Note: the PDK is modified. The flow below ran on IHP SG13G2 with a modified .lib file, in which the cells' delays, pin capacitances and power were randomly rescaled. The results are therefore not those of the original IHP SG13G2. The other PDK files (.lef, .gds, wire RC) are unchanged.

==> src/rtl/nn_pkg.sv <==
// -----------------------------------------------------------------------------
// nn_pkg
// Shared definitions for the neural-network weight path: fixed-point format,
// the weight loader FSM encoding and a small width helper.
// No ports (package).
// -----------------------------------------------------------------------------
package nn_pkg;

    localparam int INT_WIDTH  = 8;
    localparam int FRAC_WIDTH = 8;

    // Signed fixed point; bit 0 is the LSB of the integer part.
    typedef logic signed [INT_WIDTH-1:-FRAC_WIDTH] fixed_t;

    typedef enum logic [1:0] {
        IDLE  = 2'd0,
        LOAD  = 2'd1,
        WRITE = 2'd2,
        DONE  = 2'd3
    } loader_state_t;

    // Counter width able to index 0..count-1; never returns zero so that a
    // single-entry count still yields a legal vector.
    function automatic int addr_bits(input int count);
        return (count > 1) ? $clog2(count) : 1;
    endfunction

endpackage

==> src/rtl/weight_ram_writer_if.sv <==
// -----------------------------------------------------------------------------
// weight_ram_writer_if
// Byte stream (valid/ready) into the weight loader plus the RAM write port it
// drives.
//   in_data / in_valid        : stream byte from upstream
//   in_ready                  : loader accepts a byte this cycle
//   write_enable              : RAM write strobe
//   write_address / write_data: RAM write address and word
// Modports: master = stream source / RAM side, slave = the loader.
// -----------------------------------------------------------------------------
interface weight_ram_writer_if
    import nn_pkg::*;
#(
    parameter int WIDTH = INT_WIDTH + FRAC_WIDTH,
    parameter int DEPTH = 784
);
    localparam int ADDR_WIDTH = addr_bits(DEPTH);

    logic [7:0]            in_data;
    logic                  in_valid;
    logic                  in_ready;
    logic                  write_enable;
    logic [ADDR_WIDTH-1:0] write_address;
    logic [WIDTH-1:0]      write_data;

    modport master (
        output in_data,
        output in_valid,
        input  in_ready,
        input  write_enable,
        input  write_address,
        input  write_data
    );

    modport slave (
        input  in_data,
        input  in_valid,
        output in_ready,
        output write_enable,
        output write_address,
        output write_data
    );

endinterface

==> src/rtl/byte_word_assembler.sv <==
// -----------------------------------------------------------------------------
// byte_word_assembler
// Collects accepted bytes little-endian into a WIDTH-bit word.
//   clock, reset  : clock, async active-low reset
//   clear         : drop any partial word and restart at byte 0
//   accept        : byte_in is consumed this cycle
//   byte_in       : stream byte
//   word_full     : assembled word including the byte being accepted now
//   word_complete : this accept supplies the last byte of the word
// -----------------------------------------------------------------------------
module byte_word_assembler
    import nn_pkg::*;
#(
    parameter int WIDTH = INT_WIDTH + FRAC_WIDTH
)
(
    input  logic             clock,
    input  logic             reset,
    input  logic             clear,
    input  logic             accept,
    input  logic [7:0]       byte_in,
    output logic [WIDTH-1:0] word_full,
    output logic             word_complete
);
    localparam int BYTES_PER_WORD = WIDTH / 8;
    localparam int CNT_WIDTH      = addr_bits(BYTES_PER_WORD);

    logic [CNT_WIDTH-1:0] byte_cnt;
    logic [WIDTH-1:0]     word_q;

    // Merge the incoming byte combinationally so the caller can register the
    // complete word on the same edge that accepts its last byte.
    always_comb begin
        word_full = word_q;
        for (int k = 0; k < BYTES_PER_WORD; k++) begin
            if (accept && (byte_cnt == CNT_WIDTH'(k))) begin
                word_full[8*k +: 8] = byte_in;
            end
        end
    end

    assign word_complete = accept && (byte_cnt == CNT_WIDTH'(BYTES_PER_WORD - 1));

    always_ff @(posedge clock or negedge reset) begin
        if (!reset) begin
            byte_cnt <= '0;
            word_q   <= '0;
        end else if (clear) begin
            byte_cnt <= '0;
            word_q   <= '0;
        end else if (accept) begin
            word_q   <= word_full;
            byte_cnt <= word_complete ? '0 : byte_cnt + CNT_WIDTH'(1);
        end
    end

endmodule

==> src/rtl/weight_ram_writer.sv <==
// -----------------------------------------------------------------------------
// weight_ram_writer
// Loads DEPTH words of WIDTH bits into the weight RAM from a byte stream,
// writing addresses 0..DEPTH-1 in order. The RAM itself sits beside this block.
//   clock, reset : clock, async active-low reset
//   start        : one-cycle pulse, begins a load (ignored while loading)
//   busy         : load in progress
//   done         : all words written; held until the next start
//   bus (slave)  : byte stream in, RAM write port out
//
// state | meaning
// IDLE  | after reset, waiting for start
// LOAD  | accepting bytes of the current word
// WRITE | one-cycle RAM write of the assembled word
// DONE  | all words written, waiting for start to reload
// -----------------------------------------------------------------------------
module weight_ram_writer
    import nn_pkg::*;
#(
    parameter int WIDTH = INT_WIDTH + FRAC_WIDTH,
    parameter int DEPTH = 784
)
(
    input  logic              clock,
    input  logic              reset,
    input  logic              start,
    output logic              busy,
    output logic              done,
    weight_ram_writer_if.slave bus
);
    localparam int ADDR_WIDTH                 = addr_bits(DEPTH);
    localparam logic [ADDR_WIDTH-1:0] LAST_ADDR = ADDR_WIDTH'(DEPTH - 1);

    if ((WIDTH % 8) != 0 || WIDTH < 8) begin : g_width_check
        $error("weight_ram_writer: WIDTH (%0d) must be a non-zero multiple of 8", WIDTH);
    end

    loader_state_t         state;
    logic [ADDR_WIDTH-1:0] word_cnt;
    logic                  accept;
    logic                  asm_clear;
    logic                  word_complete;
    logic [WIDTH-1:0]      word_full;

    // in_ready is registered and only high in LOAD, so accept never depends
    // combinationally on anything but in_valid and a flop.
    assign accept    = bus.in_valid && bus.in_ready;
    assign asm_clear = start && ((state == IDLE) || (state == DONE));

    byte_word_assembler #(
        .WIDTH (WIDTH)
    ) u_assembler (
        .clock         (clock),
        .reset         (reset),
        .clear         (asm_clear),
        .accept        (accept),
        .byte_in       (bus.in_data),
        .word_full     (word_full),
        .word_complete (word_complete)
    );

    always_ff @(posedge clock or negedge reset) begin
        if (!reset) begin
            state             <= IDLE;
            word_cnt          <= '0;
            bus.in_ready      <= 1'b0;
            bus.write_enable  <= 1'b0;
            bus.write_address <= '0;
            bus.write_data    <= '0;
            busy              <= 1'b0;
            done              <= 1'b0;
        end else begin
            case (state)
                IDLE, DONE: begin
                    if (start) begin
                        state        <= LOAD;
                        word_cnt     <= '0;
                        bus.in_ready <= 1'b1;
                        busy         <= 1'b1;
                        done         <= 1'b0;
                    end
                end
                LOAD: begin
                    if (word_complete) begin
                        state             <= WRITE;
                        bus.in_ready      <= 1'b0;
                        bus.write_enable  <= 1'b1;
                        bus.write_address <= word_cnt;
                        bus.write_data    <= word_full;
                    end
                end
                WRITE: begin
                    bus.write_enable <= 1'b0;
                    // Stop at the last address instead of incrementing so the
                    // counter never leaves 0..DEPTH-1.
                    if (word_cnt == LAST_ADDR) begin
                        state <= DONE;
                        busy  <= 1'b0;
                        done  <= 1'b1;
                    end else begin
                        state        <= LOAD;
                        word_cnt     <= word_cnt + ADDR_WIDTH'(1);
                        bus.in_ready <= 1'b1;
                    end
                end
                default: state <= IDLE;
            endcase
        end
    end

endmodule

==> src/flat_wrapper.sv <==
// flat-port wrapper written by rule: the top's interface ports become plain ports
module weight_ram_writer_flat import nn_pkg::*;
#(
    parameter int WIDTH = INT_WIDTH + FRAC_WIDTH,
    parameter int DEPTH = 784
)
  (clock, reset, start, busy, done, bus_in_data, bus_in_valid, bus_in_ready, bus_write_enable, bus_write_address, bus_write_data);
  weight_ram_writer_if #(.WIDTH(WIDTH), .DEPTH(DEPTH)) bus_i ();
  input  logic clock;
  input  logic reset;
  input  logic start;
  output logic busy;
  output logic done;
  input wire logic [$bits(bus_i.in_data)-1:0] bus_in_data;
  input wire logic [$bits(bus_i.in_valid)-1:0] bus_in_valid;
  output wire logic [$bits(bus_i.in_ready)-1:0] bus_in_ready;
  output wire logic [$bits(bus_i.write_enable)-1:0] bus_write_enable;
  output wire logic [$bits(bus_i.write_address)-1:0] bus_write_address;
  output wire logic [$bits(bus_i.write_data)-1:0] bus_write_data;
  assign bus_i.in_data = bus_in_data;
  assign bus_i.in_valid = bus_in_valid;
  assign bus_in_ready = bus_i.in_ready;
  assign bus_write_enable = bus_i.write_enable;
  assign bus_write_address = bus_i.write_address;
  assign bus_write_data = bus_i.write_data;
  weight_ram_writer #(.WIDTH(WIDTH), .DEPTH(DEPTH)) u_core (.clock(clock), .reset(reset), .start(start), .busy(busy), .done(done), .bus(bus_i));
endmodule
==> config.mk <==
export PLATFORM = ihp-sg13g2
export DESIGN_NAME = weight_ram_writer_flat
export DESIGN_NICKNAME = d
export VERILOG_FILES = /design/src/rtl/nn_pkg.sv /design/src/rtl/weight_ram_writer_if.sv /design/src/rtl/byte_word_assembler.sv /design/src/rtl/weight_ram_writer.sv /design/src/flat_wrapper.sv
export SDC_FILE = /design/constraint.sdc
export NUM_CORES = 1
export LEC_CHECK = 0
export ABC_AREA = 1
export BUFFER_PORTS_ARGS = -buffer_cell sg13g2_buf_2
export CORE_MARGIN = 20
export CORE_UTILIZATION = 25
export DETAILED_ROUTE_END_ITERATION = 10
export LIB_FILES = /design/modified/sg13g2_stdcell_typ_1p20V_25C.lib
export PLACE_DENSITY = 0.42
export SYNTH_ARGS = -nofsm -noshare
export SYNTH_HDL_FRONTEND = slang
export SYNTH_SLANG_ARGS = --single-unit
==> constraint.sdc <==
create_clock -name clock -period 0.9 [get_ports clock]
set_input_delay 0.09 -clock clock [delete_from_list [all_inputs] [get_ports clock]]
set_output_delay 0.09 -clock clock [all_outputs]
set_load 0.02 [all_outputs]
==> ihp-sg13g2_excerpts/config.mk <==
# From ihp-sg13g2/config.mk (excerpt)
# The design's config.mk overrides what is set with ?=.
export DONT_USE_CELLS += \
sg13g2_lgcp_1 \
sg13g2_sighold \
sg13g2_slgcp_1 \
sg13g2_dfrbp_2
export IO_PLACER_V ?= Metal2
export IO_PLACER_H ?= Metal3
export MIN_ROUTING_LAYER    ?= Metal2
export MAX_ROUTING_LAYER    ?= Metal5
==> ihp-sg13g2_excerpts/tech.lef <==
# From ihp-sg13g2/lef/sg13g2_tech.lef (excerpt)
LAYER Metal2
  TYPE ROUTING ;
  DIRECTION VERTICAL ;
  PITCH 0.48 ;
  WIDTH 0.20 ;
END Metal2
LAYER Metal3
  TYPE ROUTING ;
  DIRECTION HORIZONTAL ;
  PITCH 0.42 ;
  WIDTH 0.20 ;
END Metal3
LAYER Metal4
  TYPE ROUTING ;
  DIRECTION VERTICAL ;
  PITCH 0.48 ;
  WIDTH 0.20 ;
END Metal4
LAYER Metal5
  TYPE ROUTING ;
  DIRECTION HORIZONTAL ;
  PITCH 0.42 ;
  WIDTH 0.20 ;
END Metal5
# From ihp-sg13g2/lef/sg13g2_stdcell.lef (excerpt)
SITE CoreSite
  CLASS CORE ;
  SIZE 0.48 BY 3.78 ;
END CoreSite
==> ihp-sg13g2_excerpts/setRC.tcl <==
# From ihp-sg13g2/setRC.tcl (excerpt)
# kohm/um and pF/um, for estimates until the routed wires are extracted.
set_layer_rc -layer Metal2 -resistance 2.53519E-03 -capacitance 1.69121E-04
set_layer_rc -layer Metal3 -resistance 1.54329E-03 -capacitance 1.82832E-04
set_layer_rc -layer Metal4 -resistance 6.31424E-04 -capacitance 1.66454E-04
set_layer_rc -layer Metal5 -resistance 6.84051E-04 -capacitance 8.57431E-05
set_wire_rc -signal -resistance 2.07259E-03 -capacitance 1.73072E-04
set_wire_rc -clock -resistance 2.48603E-03 -capacitance 1.44812E-04
==> ihp-sg13g2_excerpts/modified/cells.lib <==
/* modified .lib (not the original values) */
/* Excerpt of the modified library that the flow read. It holds, for a selection of cell families,
   the type with the most total area after synthesis of the first run. It also covers part of the
   worst setup path after layout of the first run. Delay tables are given for some arcs of that
   path, cut to the rows and columns near its slews and loads. Of an arc's conditions, only those
   that set its delay on the path are kept. Further tables are examples, with their first few index
   points only. Everything else is left out. */
/* /design/modified/sg13g2_stdcell_typ_1p20V_25C.lib (modified) */
library (sg13g2_stdcell_typ_1p20V_25C) {
  delay_model : table_lookup;
  capacitive_load_unit (1,pf);
  leakage_power_unit : "1pW";
  time_unit : "1ns";
  voltage_unit : "1V";
  nom_voltage : 1.2;
  power_lut_template (POWER_7x7ds1) {
    variable_1 : input_transition_time;
    variable_2 : total_output_net_capacitance;
  }
  lu_table_template (TIMING_DELAY_7x7ds1) {
    variable_1 : input_net_transition;
    variable_2 : total_output_net_capacitance;
  }
  power_lut_template (passive_POWER_7x1ds1) {
    variable_1 : input_transition_time;
  }
  cell (sg13g2_a21o_1) {
    area : 12.7008;
    cell_leakage_power : 101.309;
    pin (X) {
      direction : "output";
      function : "((A1*A2)+B1)";
      timing () {
        related_pin : "A1";
        timing_sense : positive_unate;
        timing_type : combinational;
        cell_rise (TIMING_DELAY_7x7ds1) {
          index_1 ("0.0186, 0.0966");
          index_2 ("0.001, 0.0234");
          values ( \
            "0.0831918, 0.156004", \
            "0.120142, 0.193083" \
          );
        }
      }
    }
    pin (A1) {
      direction : "input";
      capacitance : 0.00192948;
      rise_capacitance : 0.00192409;
      fall_capacitance : 0.00193488;
    }
    pin (A2) {
      direction : "input";
      capacitance : 0.00199321;
      rise_capacitance : 0.00202449;
      fall_capacitance : 0.00196193;
    }
    pin (B1) {
      direction : "input";
      capacitance : 0.00186846;
      rise_capacitance : 0.00191413;
      fall_capacitance : 0.00182279;
    }
  }
  cell (sg13g2_and3_1) {
    area : 12.7008;
    cell_leakage_power : 67.4645;
    pin (X) {
      direction : "output";
      function : "(A*B*C)";
      timing () {
        related_pin : "A";
        timing_sense : positive_unate;
        timing_type : combinational;
        cell_rise (TIMING_DELAY_7x7ds1) {
          index_1 ("0.0186, 0.0966, 0.174");
          index_2 ("0.001, 0.0234");
          values ( \
            "0.0737183, 0.135717", \
            "0.099794, 0.162211", \
            "0.118776, 0.182452" \
          );
        }
      }
    }
    pin (A) {
      direction : "input";
      capacitance : 0.00213;
      rise_capacitance : 0.00212402;
      fall_capacitance : 0.00213598;
    }
    pin (B) {
      direction : "input";
      capacitance : 0.0021121;
      rise_capacitance : 0.00214749;
      fall_capacitance : 0.00207672;
    }
    pin (C) {
      direction : "input";
      capacitance : 0.00211888;
      rise_capacitance : 0.00216435;
      fall_capacitance : 0.00207341;
    }
  }
  cell (sg13g2_buf_4) {
    area : 14.5152;
    cell_leakage_power : 131.568;
    pin (X) {
      direction : "output";
      function : "A";
      timing () {
        related_pin : "A";
        timing_sense : positive_unate;
        timing_type : combinational;
        cell_rise (TIMING_DELAY_7x7ds1) {
          index_1 ("0.0186, 0.0966");
          index_2 ("0.001, 0.0936");
          values ( \
            "0.053147, 0.109854", \
            "0.0844215, 0.142015" \
          );
        }
      }
    }
    pin (A) {
      direction : "input";
      capacitance : 0.00336896;
      rise_capacitance : 0.00351187;
      fall_capacitance : 0.00322605;
    }
  }
  cell (sg13g2_dfrbpq_1) {
    area : 48.9888;
    cell_leakage_power : 239.943;
    pin (Q) {
      direction : "output";
      function : "IQ";
      timing () {
        related_pin : "CLK";
        timing_sense : non_unate;
        timing_type : rising_edge;
        cell_rise (TIMING_DELAY_7x7ds1) {
          index_1 ("0.0186, 0.0966");
          index_2 ("0.001, 0.0234, 0.039");
          values ( \
            "0.15006, 0.212694, 0.254277", \
            "0.186128, 0.249314, 0.291009" \
          );
        }
      }
    }
    pin (CLK) {
      direction : "input";
      capacitance : 0.0026312;
      rise_capacitance : 0.00282088;
      fall_capacitance : 0.00240989;
      internal_power () {
        rise_power (passive_POWER_7x1ds1) {
          index_1 ("0.0186, 0.0966");
          values ( \
            "0.00740136, 0.00714254" \
          );
        }
      }
    }
    pin (D) {
      direction : "input";
      capacitance : 0.00134864;
      rise_capacitance : 0.00133905;
      fall_capacitance : 0.00135823;
    }
    pin (RESET_B) {
      direction : "input";
      capacitance : 0.00483233;
      rise_capacitance : 0.00484176;
      fall_capacitance : 0.00482446;
    }
    ff (IQ,IQN) {
      clear : "RESET_B'";
      clocked_on : "CLK";
      next_state : "D";
    }
  }
  cell (sg13g2_inv_1) {
    area : 5.4432;
    cell_leakage_power : 28.3514;
    pin (Y) {
      direction : "output";
      function : "!(A)";
      timing () {
        related_pin : "A";
        timing_sense : negative_unate;
        timing_type : combinational;
        cell_rise (TIMING_DELAY_7x7ds1) {
          index_1 ("0.0186, 0.0966");
          index_2 ("0.001, 0.0234, 0.039");
          values ( \
            "0.0125445, 0.0517871, 0.0781636", \
            "0.0242984, 0.0777012, 0.105129" \
          );
        }
      }
    }
    pin (A) {
      direction : "input";
      capacitance : 0.00203589;
      rise_capacitance : 0.00207263;
      fall_capacitance : 0.00199915;
    }
  }
  cell (sg13g2_inv_4) {
    area : 10.8864;
    pin (Y) {
      direction : "output";
      function : "!(A)";
      timing () {
        related_pin : "A";
        timing_sense : negative_unate;
        timing_type : combinational;
        cell_fall (TIMING_DELAY_7x7ds1) {
          index_1 ("0.0186, 0.0966, 0.174");
          index_2 ("0.001, 0.0936");
          values ( \
            "0.00992141, 0.0439897", \
            "0.019508, 0.071783", \
            "0.0243597, 0.0924925" \
          );
        }
      }
    }
    pin (A) {
      direction : "input";
      capacitance : 0.00796698;
      rise_capacitance : 0.00810983;
      fall_capacitance : 0.00782406;
    }
  }
  cell (sg13g2_mux2_1) {
    area : 18.144;
    cell_leakage_power : 142.877;
    pin (X) {
      direction : "output";
      function : "(!S*A0)+(S*A1)";
      timing () {
        related_pin : "A0";
        timing_sense : positive_unate;
        timing_type : combinational;
        cell_rise (TIMING_DELAY_7x7ds1) {
          index_1 ("0.0186, 0.0966");
          index_2 ("0.001, 0.0234, 0.039");
          values ( \
            "0.0614324, 0.116346, 0.150862", \
            "0.0890472, 0.144219, 0.178811" \
          );
        }
      }
    }
    pin (A0) {
      direction : "input";
      capacitance : 0.00261372;
      rise_capacitance : 0.00265363;
      fall_capacitance : 0.0025738;
    }
    pin (A1) {
      direction : "input";
      capacitance : 0.00271153;
      rise_capacitance : 0.00275129;
      fall_capacitance : 0.00267178;
    }
    pin (S) {
      direction : "input";
      capacitance : 0.00474729;
      rise_capacitance : 0.00479079;
      fall_capacitance : 0.00470379;
    }
  }
  cell (sg13g2_nand2_1) {
    area : 7.2576;
    cell_leakage_power : 60.9342;
    pin (Y) {
      direction : "output";
      function : "!(A*B)";
      timing () {
        related_pin : "A";
        timing_sense : negative_unate;
        timing_type : combinational;
        cell_fall (TIMING_DELAY_7x7ds1) {
          index_1 ("0.0186, 0.0966");
          index_2 ("0.001, 0.0234");
          values ( \
            "0.0174866, 0.0720024", \
            "0.0307001, 0.0960474" \
          );
        }
      }
      internal_power () {
        related_pin : "B";
        rise_power (POWER_7x7ds1) {
          index_1 ("0.0186, 0.0966, 0.174");
          index_2 ("0.001, 0.0234");
          values ( \
            "0.00143861, 0.00154742", \
            "0.00132611, 0.00144703", \
            "0.0014119, 0.00140155" \
          );
        }
      }
    }
    pin (A) {
      direction : "input";
      capacitance : 0.00279935;
      rise_capacitance : 0.00283981;
      fall_capacitance : 0.00275889;
    }
    pin (B) {
      direction : "input";
      capacitance : 0.00288878;
      rise_capacitance : 0.00300315;
      fall_capacitance : 0.00277439;
    }
  }
  cell (sg13g2_nand3_1) {
    area : 9.072;
    pin (Y) {
      direction : "output";
      function : "!(A*B*C)";
      timing () {
        related_pin : "A";
        timing_sense : negative_unate;
        timing_type : combinational;
        cell_rise (TIMING_DELAY_7x7ds1) {
          index_1 ("0.0186, 0.0966");
          index_2 ("0.001, 0.0234, 0.039");
          values ( \
            "0.0148588, 0.0518446, 0.0769231", \
            "0.0285906, 0.0767734, 0.102658" \
          );
        }
      }
    }
    pin (A) {
      direction : "input";
      capacitance : 0.00279338;
      rise_capacitance : 0.00282827;
      fall_capacitance : 0.00275849;
    }
    pin (B) {
      direction : "input";
      capacitance : 0.00291921;
      rise_capacitance : 0.00302146;
      fall_capacitance : 0.00281695;
    }
    pin (C) {
      direction : "input";
      capacitance : 0.00288979;
      rise_capacitance : 0.00300724;
      fall_capacitance : 0.00277235;
    }
  }
  cell (sg13g2_nor2_2) {
    area : 10.8864;
    cell_leakage_power : 106.151;
    pin (Y) {
      direction : "output";
      function : "!(A+B)";
      timing () {
        related_pin : "A";
        timing_sense : negative_unate;
        timing_type : combinational;
        cell_rise (TIMING_DELAY_7x7ds1) {
          index_1 ("0.0186, 0.0966");
          index_2 ("0.001, 0.0234");
          values ( \
            "0.0374249, 0.100893", \
            "0.0595917, 0.130053" \
          );
        }
      }
    }
    pin (A) {
      direction : "input";
      capacitance : 0.00417839;
      rise_capacitance : 0.00414547;
      fall_capacitance : 0.00421131;
    }
    pin (B) {
      direction : "input";
      capacitance : 0.00403511;
      rise_capacitance : 0.00414081;
      fall_capacitance : 0.00392941;
    }
  }
  cell (sg13g2_o21ai_1) {
    area : 9.072;
    cell_leakage_power : 91.1808;
    pin (Y) {
      direction : "output";
      function : "!((A1+A2)*B1)";
      timing () {
        related_pin : "B1";
        timing_sense : negative_unate;
        timing_type : combinational;
        when : "(!A1 * A2)";
        cell_rise (TIMING_DELAY_7x7ds1) {
          index_1 ("0.0186, 0.0966");
          index_2 ("0.001, 0.0234");
          values ( \
            "0.0172995, 0.0685496", \
            "0.0329947, 0.097189" \
          );
        }
      }
      internal_power () {
        related_pin : "B1";
        rise_power (POWER_7x7ds1) {
          index_1 ("0.0186, 0.0966, 0.174");
          index_2 ("0.001, 0.0234, 0.039");
          values ( \
            "0.00153626, 0.00200214, 0.00199522", \
            "0.00139714, 0.00178803, 0.00182338", \
            "0.00153165, 0.00165681, 0.0017805" \
          );
        }
      }
    }
    pin (A1) {
      direction : "input";
      capacitance : 0.00232637;
      rise_capacitance : 0.00239028;
      fall_capacitance : 0.00226245;
    }
    pin (A2) {
      direction : "input";
      capacitance : 0.00230501;
      rise_capacitance : 0.002434;
      fall_capacitance : 0.00217603;
    }
    pin (B1) {
      direction : "input";
      capacitance : 0.00221464;
      rise_capacitance : 0.00227674;
      fall_capacitance : 0.00215255;
    }
  }
}
Results with the modified .lib:
-- After elaboration in Yosys (flattened, before gate mapping)
Cells that the tools add are included.
- bits in registers: 59
- bits of input ports: 12
- output and inout bits: 30
- add/subtract/negate cells: 2
- equality and inequality tests: 8
- mux-type cells: 25
- bitwise gates (word level): 1
- reduce and logical (&&, ||, !) cells: 16
- operators with widths (cell ; number):
    $mux 16 ; 2
    $mux 10 ; 2
    $pmux 10 s2 ; 1
    $mux 8 ; 2
    $add 10x1->10 const B ; 1
    $eq 10x10->1 const B ; 1
    $mux 1 ; 10
    $reduce_and 3->1 ; 3
    $mux 2 ; 3
    $ne 2x2->1 const B ; 3
    $pmux 1 s2 ; 3
    $pmux 2 s3 ; 1
    $reduce_and 2->1 ; 3
    $reduce_bool 2->1 ; 3
    $eq 2x2->1 const B ; 2
    $logic_and 1x1->1 ; 4
    $pmux 1 s3 ; 1
    $eq 2x1->1 const B ; 1
    $logic_not 2->1 ; 1
    $ne 2x1->1 const B ; 1
    $reduce_or 2->1 ; 1
    $add 1x1->1 const B ; 1
    $logic_or 1x1->1 ; 1
    $not 1->1 ; 1

-- Longest topological paths before layout
Gate-level depths: netlist of the first run.
- depth in word-level cells: 5
- gate-level depth with buffers: 10

-- Modules after synthesis
Synthesis of the first run repeated with hierarchy kept, for this count alone.
- cells, all modules: 292
- area total of the unflattened synthesis: 4908.0 µm²
- by module, submodules not included (module ; instances ; cells each ; area an instance (µm²) ; sequential area each (µm²)):
    weight_ram_writer ; 1 ; 167 ; 3224.2 ; 2057.5
    byte_word_assembler ; 1 ; 125 ; 1683.8 ; 832.8

-- Worst setup path after synthesis of the first run
No wires, ideal clock.
- path kind: reg-to-reg
- start point: register u_core.bus.in_ready (netlist name)
- end point: register u_core.bus.write_data[0] (netlist name)
- library setup time: 0.115 ns
- arrival: 0.611 ns
- data required time: 0.785 ns
- setup slack: 0.174 ns
- cell stages (with the launch flop): 6
- cell sequence: dfrbpq_1 nand3_1 buf_4 nor2_2 buf_4 mux2_1
- cells in the longest elaborated chain, start to end: 3
- RTL lines (item ; line ; text):
    $logic_and 1x1->1 (*) ; weight_ram_writer.sv:47 ; assign accept = bus.in_valid && bus.in_ready;
    $logic_and 1x1->1, on equally long branches ; byte_word_assembler.sv:36, byte_word_assembler.sv:42 ;
    $mux 8 / $reduce_and 2->1 (equally long branches) ; -- ;
Every way passes the cells marked *; elsewhere a longest branch is shown, timed or not.
A chain may end at the register's enable or synchronous reset.

-- Final worst setup path of the first run
- start point: register u_core.word_cnt[0]
- end point: register u_core.word_cnt[5]
- cells in the longest elaborated chain, start to end: 3
- RTL lines (item ; line ; text):
    start: declaration ; weight_ram_writer.sv:39 ; logic [ADDR_WIDTH-1:0] word_cnt;
    start signal: assignment ; weight_ram_writer.sv:102 ; word_cnt <= word_cnt + ADDR_WIDTH'(1);
    $add 10x1->10 / $eq 10x10->1 (equally long branches) ; weight_ram_writer.sv:102, weight_ram_writer.sv:96 ;
    $mux 10 / $ne 2x2->1 (equally long branches) ; -- ;
    $pmux 10 s2 / $reduce_and 3->1 (equally long branches) ; -- ;
Several ways; a longest one is shown, not always the timed one. The select of a mux whose other input is x is not followed.

-- Use of the excerpt's cells after synthesis of the first run
- instances and area (cell type ; number ; total area (µm²)):
    dfrbpq_1 ; 53 ; 2596.4
    nand2_1 ; 53 ; 384.7
    o21ai_1 ; 34 ; 308.4
    inv_1 ; 48 ; 261.3
    mux2_1 ; 13 ; 235.9
    nand3_1 ; 14 ; 127.0
    buf_4 ; 2 ; 29.0
    a21o_1 ; 2 ; 25.4
    inv_4 ; 2 ; 21.8
    and3_1 ; 1 ; 12.7
    nor2_2 ; 1 ; 10.9
    types not in the excerpt (10) ; 19 ; 188.7
    all cells ; 242 ; 4202.2

-- Slew, load and delay along the final worst setup path of the first run
With extracted wires. A load is pins plus wire; the timer also models wire resistance, so a delay can differ from the table's value at that load.
- path kind: reg-to-reg
- clock arrival at the launching flip-flop: 0.1654 ns
- arc by arc (cell type ; pins ; edges ; input wire delay (ns) ; slew at the input (ns) ; fanout ; output load (pF) ; arc delay (ns)):
    dfrbpq_1 ; CLK->Q ; rise->rise ; 0.0000 ; 0.0358 ; 5 ; 0.0213 ; 0.2146
    nand3_1 ; B->Y ; rise->fall ; 0.0003 ; 0.0898 ; 3 ; 0.0131 ; 0.0895
    inv_2 ; A->Y ; fall->rise ; 0.0002 ; 0.0762 ; 2 ; 0.0095 ; 0.0277
    nand2_2 ; A->Y ; rise->fall ; 0.0001 ; 0.0219 ; 3 ; 0.0095 ; 0.0275
    inv_1 ; A->Y ; fall->rise ; 0.0001 ; 0.0246 ; 2 ; 0.0070 ; 0.0242
    nand3b_1 ; C->Y ; rise->fall ; 0.0000 ; 0.0221 ; 2 ; 0.0093 ; 0.0647
    nand3_1 ; A->Y ; fall->rise ; 0.0001 ; 0.0602 ; 6 ; 0.0360 ; 0.0853
    inv_4 ; A->Y ; rise->fall ; 0.0007 ; 0.0929 ; 7 ; 0.0302 ; 0.0352
    o21ai_1 ; B1->Y ; fall->rise ; 0.0001 ; 0.0250 ; 2 ; 0.0083 ; 0.0356
    nand2_1 ; A->Y ; rise->fall ; 0.0001 ; 0.0763 ; 1 ; 0.0033 ; 0.0336
    nand2_1 ; A->Y ; fall->rise ; 0.0000 ; 0.0238 ; 1 ; 0.0018 ; 0.0153
- arrival: 0.8203 ns
- data required time: 0.9613 ns
- setup slack: 0.1410 ns

Results with the modified .lib:
==> results.cfg, run 1 <==
[finish]
final_nets = 318
fill_cells = 1111
drive_above_1_share = 0.225
finish.utilization = 0.301
area_growth_pct = 15.4
n_antenna_cell = 0

[power]
vdd_drop_max_uv = 33900
p_seq_frac = 0.537
swShare = 0.306
clock_power_share = 0.158
total_power_uw = 5810
power_density_nw_per_um2 = 1200
p_int_uw = 4030
p_switching_uw = 1780
leakagePower_uw = 0.280
combPwrFrac = 0.305

[sta]
drv_fanout = 0
clock.fmax_mhz = 1320
setup_violations = 0
slew_viol_final = 0
fin_setup_tns_ps = 0
final.setup.worst_slack_ps = 141
rsz0062_at_grt = no
period_needed_ps = 759
hold_viol = 0
tightestPinTransition_ps = 175
finalCritPeriodShare = 0.843
timing.hold.ws_ps = 59.5
slew_headroom = 0.930
clock-skew-final_ps = 4.55

[global_routing]
overflow = 0
grt_usage = 0.0384
antenna_found_initial = 0
grt_first_pass_wirelength_mm = 12.1
grt_pass1_vias = 1866
grt_max_degree = 9

[worst_setup_path]
crit_arrival_ps = 820
rr_worst_depth = 10
critPathCapture = u_core.word_cnt[5]
crit_start = u_core.word_cnt[0]
critPathKind = reg -> reg
ff2ff_setup_slack_ps = 140
cp_cell_sequence = nand3_1 > inv_2 > nand2_2 > inv_1 > nand3b_1 > nand3_1 > inv_4 > o21ai_1 > nand2_1 > nand2_1
cp_slowest_cell = dfrbpq_1
start_kind = register
slowest_delay_ps = 210
reg2reg_to = u_core.word_cnt[5]
critPathRequiredTime_ps = 960
crit_path_end_kind = register
r2r_start = u_core.word_cnt[0]
worstPathMaxFanout = 7

[synthesis]
ys_types = 21
yosysWarnings = 1
syn_area_um2 = 4200
yosysSeqAreaShare = 0.618
syn_nets = 254
syn_inst = 242
synth_seq_cells = 53
synth.avg_cell_area_um2 = 17.4
synth_flop_cell = dfrbpq_1

[clocking]
cts_setup_buffers = 0
cts.repair.resized = 0
root_buffer = buf_4
cts_inserted_buffers = 9
clkLatencyLatePin_ps = 170
hold_buffers = 0
clkTransAtPathRegs_ps = 40
cts_tree = done
cts_buffer_depth = 2
cts_sinks = 53
htreeDepth = 3

[worst_hold_path]
hold_depth = 3
hp-class = in -> reg

[floorplan]
die_x_um = 170
n_tap_cell = 0
dieArea_um2 = 28800
die_h_um = 170
pin_count = 42
start_util = 0.261
std_cell_rows = 33
design.core.area_um2 = 16100

[placement]
port_buffers = 41
place_ws_ps = 138
gp_congestion = 0.486
place_hpwl_mm = 5.88

[flow_run]
max_cap_violations = 0

[route]
dr.pass1.iters = 4
wirelength_mm = 7.60
ant_nets = 0
wl_metal3_mm = 3.61
route.metal4.wl_um = 18
viasPerCell = 5.50
drc = 0
wl_metal2_mm = 3.97
drtIter0Drc = 62
wire_per_inst_um = 24.8
vias = 1687

[run_status]
status = complete, no violations
## synth_stat cells, types with 2 or more instances
master / n / area, um^2
dfrbpq_1: 53 / 2600
nand2_1: 53 / 385
inv_1: 48 / 261
o21ai_1: 34 / 308
nand3_1: 14 / 127
mux2_1: 13 / 236
buf_2: 3 / 27.2
nand2b_1: 3 / 27.2
nand4_1: 3 / 32.7
a21o_1: 2 / 25.4
buf_1: 2 / 14.5
buf_4: 2 / 29.0
inv_4: 2 / 21.8
nand2_2: 2 / 21.8
nand3b_1: 2 / 25.4
## power groups by stage
stage,logic [uW],registers [uW],clock network (uW)
global route,2040,3180,1040
global placement,1840,3140,0
finish,1780,3120,918
CTS,1840,3140,962
detailed placement,1840,3160,0
floorplan,844,3390,0
## state kept, by name (all words and copies together), names as in the netlist
| name | flops |
|---|---|
| u_core.bus.in_ready | 1 |
| u_core.done | 1 |
| u_core.bus.write_data | 16 |
| u_core.busy | 1 |
| u_core.state | 2 |
| u_core.u_assembler.word_q | 10 |
| u_core.bus.write_enable | 1 |
| u_core.word_cnt | 10 |
| u_core.bus.write_address | 10 |
| u_core.u_assembler.byte_cnt | 1 |
## worst min path at each step
stage | startpoint | slack [ps] | end
after floorplan | bus_in_data[7] | 170 | u_core.bus.write_data[15]
after global placement | u_core.bus.write_address[1] | 230 | u_core.bus.write_address[1]
after detailed placement | u_core.bus.write_address[2] | 230 | u_core.bus.write_address[2]
after CTS | bus_in_data[1] | 50 | u_core.bus.write_data[9]
after global routing | bus_in_data[1] | 50 | u_core.bus.write_data[9]
final | bus_in_data[1] | 60 | u_core.bus.write_data[9]
## logic make-up after synthesis
group / Yosys count / share of synthesized area
simple gates: 81 / 0.158
buf+inv: 58 / 0.0859
flops: 53 / 0.618
compound gates: 37 / 0.0816
mux: 13 / 0.0561
## critical path, delay by kind of cell, from the launching register on
family / cells / cell delay [ps]
and+or+nand+nor: 6 / 320
DFF: 1 / 210
buffers and inverters: 3 / 90
AOI/OAI and AO/OA: 1 / 40
## cell usage in the layout (no fill, tap or decap)
master and instances:
buf_4 10, mux2_1 13, nand4_1 3, a21o_1 2
buf_2 50, nand3b_1 2, nand2b_1 3, o21ai_1 34
inv_2 1, inv_4 2, nand3_1 14, buf_8 2
and3_1 1, inv_1 48, nand2_2 2, nand2_1 53
dfrbpq_1 53, nand2b_2 1, buf_1 10, nor3_1 1
a21oi_1 1, nor2_2 1
## final cells by class
type,instances,area (um^2),area share
Multi-Input combinational cell,131,1240,0.257
Clock buffer,12,158,0.0325
Inverter,51,290,0.0599
Sequential cell,53,2600,0.535
Timing Repair Buffer,60,561,0.116
## layer usage
metal	global-route usage	vias up	part of all wire
Metal1	-	930	-
Metal4	0	0	0.0024
Metal5	0	-	0
Metal2	0.0923	753	0.52
Metal3	0.0645	4	0.48
## through the flow
stage               cell area, um^2  instances
finish                         4850        307
global route                   4850        307
CTS                            4850        307
global placement               4690        295
detailed placement             4690        295
floorplan                      4200        242
Note: power is estimated with default switching activity, not from simulation.
==> run 2: changes to the inputs <==
- ABC_AREA: 1 -> 0
- PLACE_DENSITY: 0.42 -> 0.43
- clock period: 0.9 -> 0.8 ns (I/O delays scaled with it)
Results with the modified .lib:
==> results.cfg, run 2 <==
[run_status]
status = complete, no violations

[synthesis]
yosysMostFrequentCell = dfrbpq_1
synth_common_cells = dfrbpq_1 (51), mux2_1 (36), and2_1 (13)
yosysSeqAreaShare = 0.613
synth.avg_cell_area_um2 = 22.3
yosysWarnings = 1
synth_seq_cells = 51
syn_area_um2 = 4080
yosys-top-cells-area = dfrbpq_1 (61%), mux2_1 (16%), and2_1 (2.9%)
syn_inst = 183
syn_nets = 195
synth_area_leader_cell = dfrbpq_1
synth_flop_cell = dfrbpq_1
ys_types = 25
synth_top_area_frac = 0.613

[worst_setup_path]
worstPathMaxFanout = 6
crit_path_end_kind = register
critPathTopFamily = simple AND/OR/NAND/NOR gates
worst-path-buf-inv = 1
crit_arrival_ps = 840
critPathRequiredTime_ps = 850
start_kind = register
rr_worst_depth = 5
cp_slowest_cell = dfrbpq_1
slowest_delay_ps = 170
cp.depth = 5
cp_cell_sequence = buf_1 > and4_1 > nand3_1 > mux2_1 > a21o_1
critPathKind = reg -> reg

[global_routing]
grt_max_degree = 9
grt_first_pass_wirelength_mm = 11.6
grt_usage = 0.0375
overflow = 0
grt_pass1_vias = 1742
antenna_found_initial = 0

[clocking]
cts_tree = done
clkTransAtPathRegs_ps = 40
htreeDepth = 3
cts_sinks = 51
root_buffer = buf_4
cts_inserted_buffers = 9
cts_buffer_depth = 2
clkLatencyLatePin_ps = 170

[sta]
slew_headroom = 0.934
slew_viol_final = 0
finalCritPeriodShare = 0.975
tightestPinTransition_ps = 166
clock-skew-final_ps = 5.69
rsz0062_at_grt = yes
hold_viol = 0
period_needed_ps = 780
setup_violations = 0
drv_fanout = 0
clock.fmax_mhz = 1280

[route]
wire_per_inst_um = 27.6
wirelength_mm = 7.44
drtIter0Drc = 28
ant_nets = 0
drc = 0
vias = 1538
dr.pass1.iters = 4
viasPerCell = 5.70

[flow_run]
max_cap_violations = 0

[finish]
final_cells = 270
final_nets = 277
finish.utilization = 0.313
largestRegisters = u_core.bus.write_data (16), u_core.bus.write_address (10), u_core.word_cnt (10)
fill_cells = 1073
n_antenna_cell = 0
top_register = u_core.bus.write_data
drive_above_1_share = 0.311
mostFrequentLayoutCells = buf_2 (56), dfrbpq_1 (47), mux2_1 (36), buf_1 (23), and2_1 (13)
largest_register_ffs = 16
layout_commonest_cell = buf_2
area_growth_pct = 21.8

[floorplan]
pin_count = 42
dieArea_um2 = 28100
die_h_um = 168
std_cell_rows = 33
n_tap_cell = 0
die_x_um = 168
design.core.area_um2 = 15900
start_util = 0.257

[power]
power_density_nw_per_um2 = 1250
vdd_drop_max_uv = 8310
leakagePower_uw = 0.273

[worst_hold_path]
hold_depth = 2
hp-class = in -> reg

[placement]
place_inst = 253
place_hpwl_mm = 5.64
gp_congestion = 0.490
port_buffers = 41
## run 2: changes by cell type after synthesis, moves of 3 or more
cell,previous run,this run
a21oi_1,1,5
mux2_1,13,36
o21ai_1,34,6
nand3_1,14,8
and2_1,0,13
inv_1,48,5
nor2_1,0,10
a21o_1,2,9
nand2_1,53,6
buf_1,2,5
## run 2: worst reg2reg max path, delay by kind of cell (launching register included)
| family | cells | stage delay [ps] |
|---|---|---|
| muxes | 1 | 100 |
| buffers and inverters | 1 | 90 |
| DFF | 1 | 170 |
| and+or+nand+nor | 2 | 220 |
| AOI/OAI and AO/OA | 1 | 100 |
## run 2: power breakdown
part	internal, uW	total [uW]	switching [uW]
logic	1040	1950	908
registers	2970	3170	200
clock network	526	1080	558
total	4540	6200	1670
## run 2: layout make-up
cell class | count | area (um^2) | area share
flip-flops and latches | 51 | 2510 | 0.504
repair buffers | 82 | 791 | 0.159
clock buffers | 14 | 176 | 0.0354
inverters | 5 | 27.2 | 0.00548
clock inverters | 2 | 10.9 | 0.00219
multi-input cells | 116 | 1460 | 0.294
## run 2: kinds of logic after synthesis
logic type | after synthesis | share of synthesized area
multiplexers | 38 | 0.170
AO/OA/AOI/OAI | 22 | 0.0587
flip-flops | 51 | 0.613
XOR/XNOR | 2 | 0.00712
buffers and inverters | 16 | 0.0325
AND/OR/NAND/NOR | 54 | 0.119
## run 2: per-layer routing
layer | track usage | up-vias | wire length, um
Metal3 | 0.0676 | 12 | 3700
Metal5 | 0 | - | 3
Metal2 | 0.0837 | 681 | 3730
Metal1 | - | 843 | -
Metal4 | 0 | 2 | 10
## run 2: worst paths after layout
check	end	slack (ps)	start
min	u_core.bus.write_data[15]	70	bus_in_data[7]
min reg2reg	u_core.busy	270	u_core.busy
max reg2reg	u_core.word_cnt[9]	20	u_core.word_cnt[6]
max in group asynchronous	u_core.bus.write_data[3]	480	reset
min in group asynchronous	u_core.word_cnt[2]	80	reset
max	u_core.word_cnt[9]	20	u_core.word_cnt[6]
## run 2: repair_timing
item | in CTS | in global routing
setup buffers | 0 | 1
endpoints found under the setup margin | 1 | 27
gates resized for setup | 1 | 6
hold buffers | 0 | 0
pin swaps | 0 | 3
## run 2: stage by stage
step                cell area, um^2  setup TNS [ps]  total power, uW  setup slack, ps  hold slack, ps
finish                         4970               0             6200             19.8            71.4
global route                   4970            -362             6600            -27.8            47.6
CTS                            4940               0             6330             2.10            58.2
detailed placement             4750           -6.46             5200            -6.46             243
global placement               4750           -7.09             5180            -4.19             243
floorplan                      4090           -14.3             4330            -2.82             173
==> run 3: changes to the inputs <==
- clock period: 0.8 -> 1 ns (I/O delays scaled with it)
Results with the modified .lib:
==> results.cfg, run 3 (synthesized netlist as in run 2, its figures left out) <==
[run_status]
status = complete, no violations

[worst_setup_path]
r2r_start = u_core.word_cnt[2]
critPathKind = reg -> reg
worstPathMaxFanout = 7
ff2ff_setup_slack_ps = 90
reg2reg_to = u_core.word_cnt[6]
cp_slowest_cell = dfrbpq_1
cp_cell_sequence = and4_1 > nand4_1 > a21oi_2 > buf_2 > a21o_1
crit_path_end_kind = register
rr_worst_depth = 5
slowest_delay_ps = 220
start_kind = register
crit_arrival_ps = 960
critPathRequiredTime_ps = 1060

[power]
clock_power_share = 0.177
swShare = 0.267
combPwrFrac = 0.291
p_switching_uw = 1270
vdd_drop_max_uv = 4780
power_density_nw_per_um2 = 1010
leakagePower_uw = 0.279
p_int_uw = 3500
p_seq_frac = 0.532

[worst_hold_path]
hold_path.startpoint = bus_in_data[4]
hold_depth = 2
hold_end = u_core.bus.write_data[12]
hp-class = in -> reg

[sta]
rsz0062_at_grt = no
setup_violations = 0
drv_fanout = 0
fin_setup_tns_ps = 0
final.setup.worst_slack_ps = 93.2
tightestPinTransition_ps = 176
clock-skew-final_ps = 1.86
finalCritPeriodShare = 0.907
clock.fmax_mhz = 1100
slew_headroom = 0.930
hold_viol = 0
period_needed_ps = 907
slew_viol_final = 0

[global_routing]
grt_usage = 0.0357
grt_first_pass_wirelength_mm = 10.8
overflow = 0
antenna_found_initial = 0
grt_pass1_vias = 1577
grt_max_degree = 9

[clocking]
cts_inserted_buffers = 9
cts_sinks = 51
hold_buffers = 0
clkTransAtPathRegs_ps = 30
root_buffer = buf_4
cts_tree = done
cts.repair.resized = 0
clkLatencyLatePin_ps = 170
htreeDepth = 3
cts_setup_buffers = 0
cts_buffer_depth = 2

[route]
dr.pass1.iters = 3
vias = 1443
viasPerCell = 5.68
drc = 0
wire_per_inst_um = 28.1
drtIter0Drc = 30
wirelength_mm = 7.13
ant_nets = 0

[floorplan]
die_h_um = 168
start_util = 0.257
design.core.area_um2 = 15900
std_cell_rows = 33
n_tap_cell = 0
dieArea_um2 = 28100
die_x_um = 168
pin_count = 42

[finish]
drive_above_1_share = 0.256
mostFrequentLayoutCells = buf_2 (52), dfrbpq_1 (51), mux2_1 (36), buf_1 (21), and2_1 (13)
top_register = u_core.bus.write_data
largest_register_ffs = 16
layout_commonest_cell = buf_2
final_nets = 263
n_antenna_cell = 0
area_growth_pct = 15.9
largestRegisters = u_core.bus.write_data (16), u_core.bus.write_address (10), u_core.word_cnt (10)

[flow_run]
max_cap_violations = 0

[placement]
gp_congestion = 0.504
port_buffers = 41
place_ws_ps = 101
place_hpwl_mm = 5.43
==> run 3: cell types whose count changed in the layout (fill, tap and decap cells not counted), sizes merged <==
cell	previous run	this run
inv	7	5
buf	96	82
==> run 3: worst max path at each step <==
stage	start	endpoint	slack, ps	depth (start not counted)
after floorplan	u_core.word_cnt[0]	u_core.word_cnt[1]	150	5
after global placement	u_core.word_cnt[6]	u_core.word_cnt[8]	140	5
after detailed placement	u_core.word_cnt[2]	u_core.word_cnt[1]	100	5
after CTS	u_core.word_cnt[2]	u_core.word_cnt[6]	90	5
after global routing	u_core.word_cnt[2]	u_core.word_cnt[3]	20	5
final	u_core.word_cnt[2]	u_core.word_cnt[6]	90	5
==> run 3: critical path, delay by kind of cell, from the launching register on <==
kind / cells / cell delay (ps)
buffers and inverters: 1 / 100
AND/OR/NAND/NOR: 2 / 270
flip-flops: 1 / 220
AO/OA/AOI/OAI: 2 / 220
==> run 3: area by class of cell <==
| class | instances | area (um^2) |
|---|---|---|
| Multi-Input combinational cell | 116 | 1450 |
| Clock buffer | 14 | 176 |
| Timing Repair Buffer | 68 | 579 |
| Sequential cell | 51 | 2500 |
| Fill cell | 1046 | 11100 |
| Inverter | 5 | 27.2 |
==> run 3: routing by layer <==
metal   up-vias  GRT usage  routed length (um)
Metal1      818          -                   -
Metal4        0          0                  17
Metal2      621     0.0800                3560
Metal5        -          0                   0
Metal3        4     0.0643                3550
==> run 3: power by group through the flow <==
stage / logic [uW] / registers [uW] / clock network, uW
floorplan: 707 / 2750 / 0
global placement: 1430 / 2560 / 0
detailed placement: 1430 / 2570 / 0
CTS: 1430 / 2550 / 884
global route: 1520 / 2590 / 958
finish: 1390 / 2540 / 843
==> run 3: metrics by stage <==
step	power, uW	cells	cell area [um^2]	hold WS (ps)	utilization
3_5_place_dp	3990	240	4550	261	0.287
2_1_floorplan	3460	183	4080	193	-
4_1_cts	4860	254	4730	79.0	0.298
5_1_grt	5070	254	4730	64.2	0.298
3_3_place_gp	3990	240	4550	262	0.287
6_report	4770	254	4730	90.7	0.298
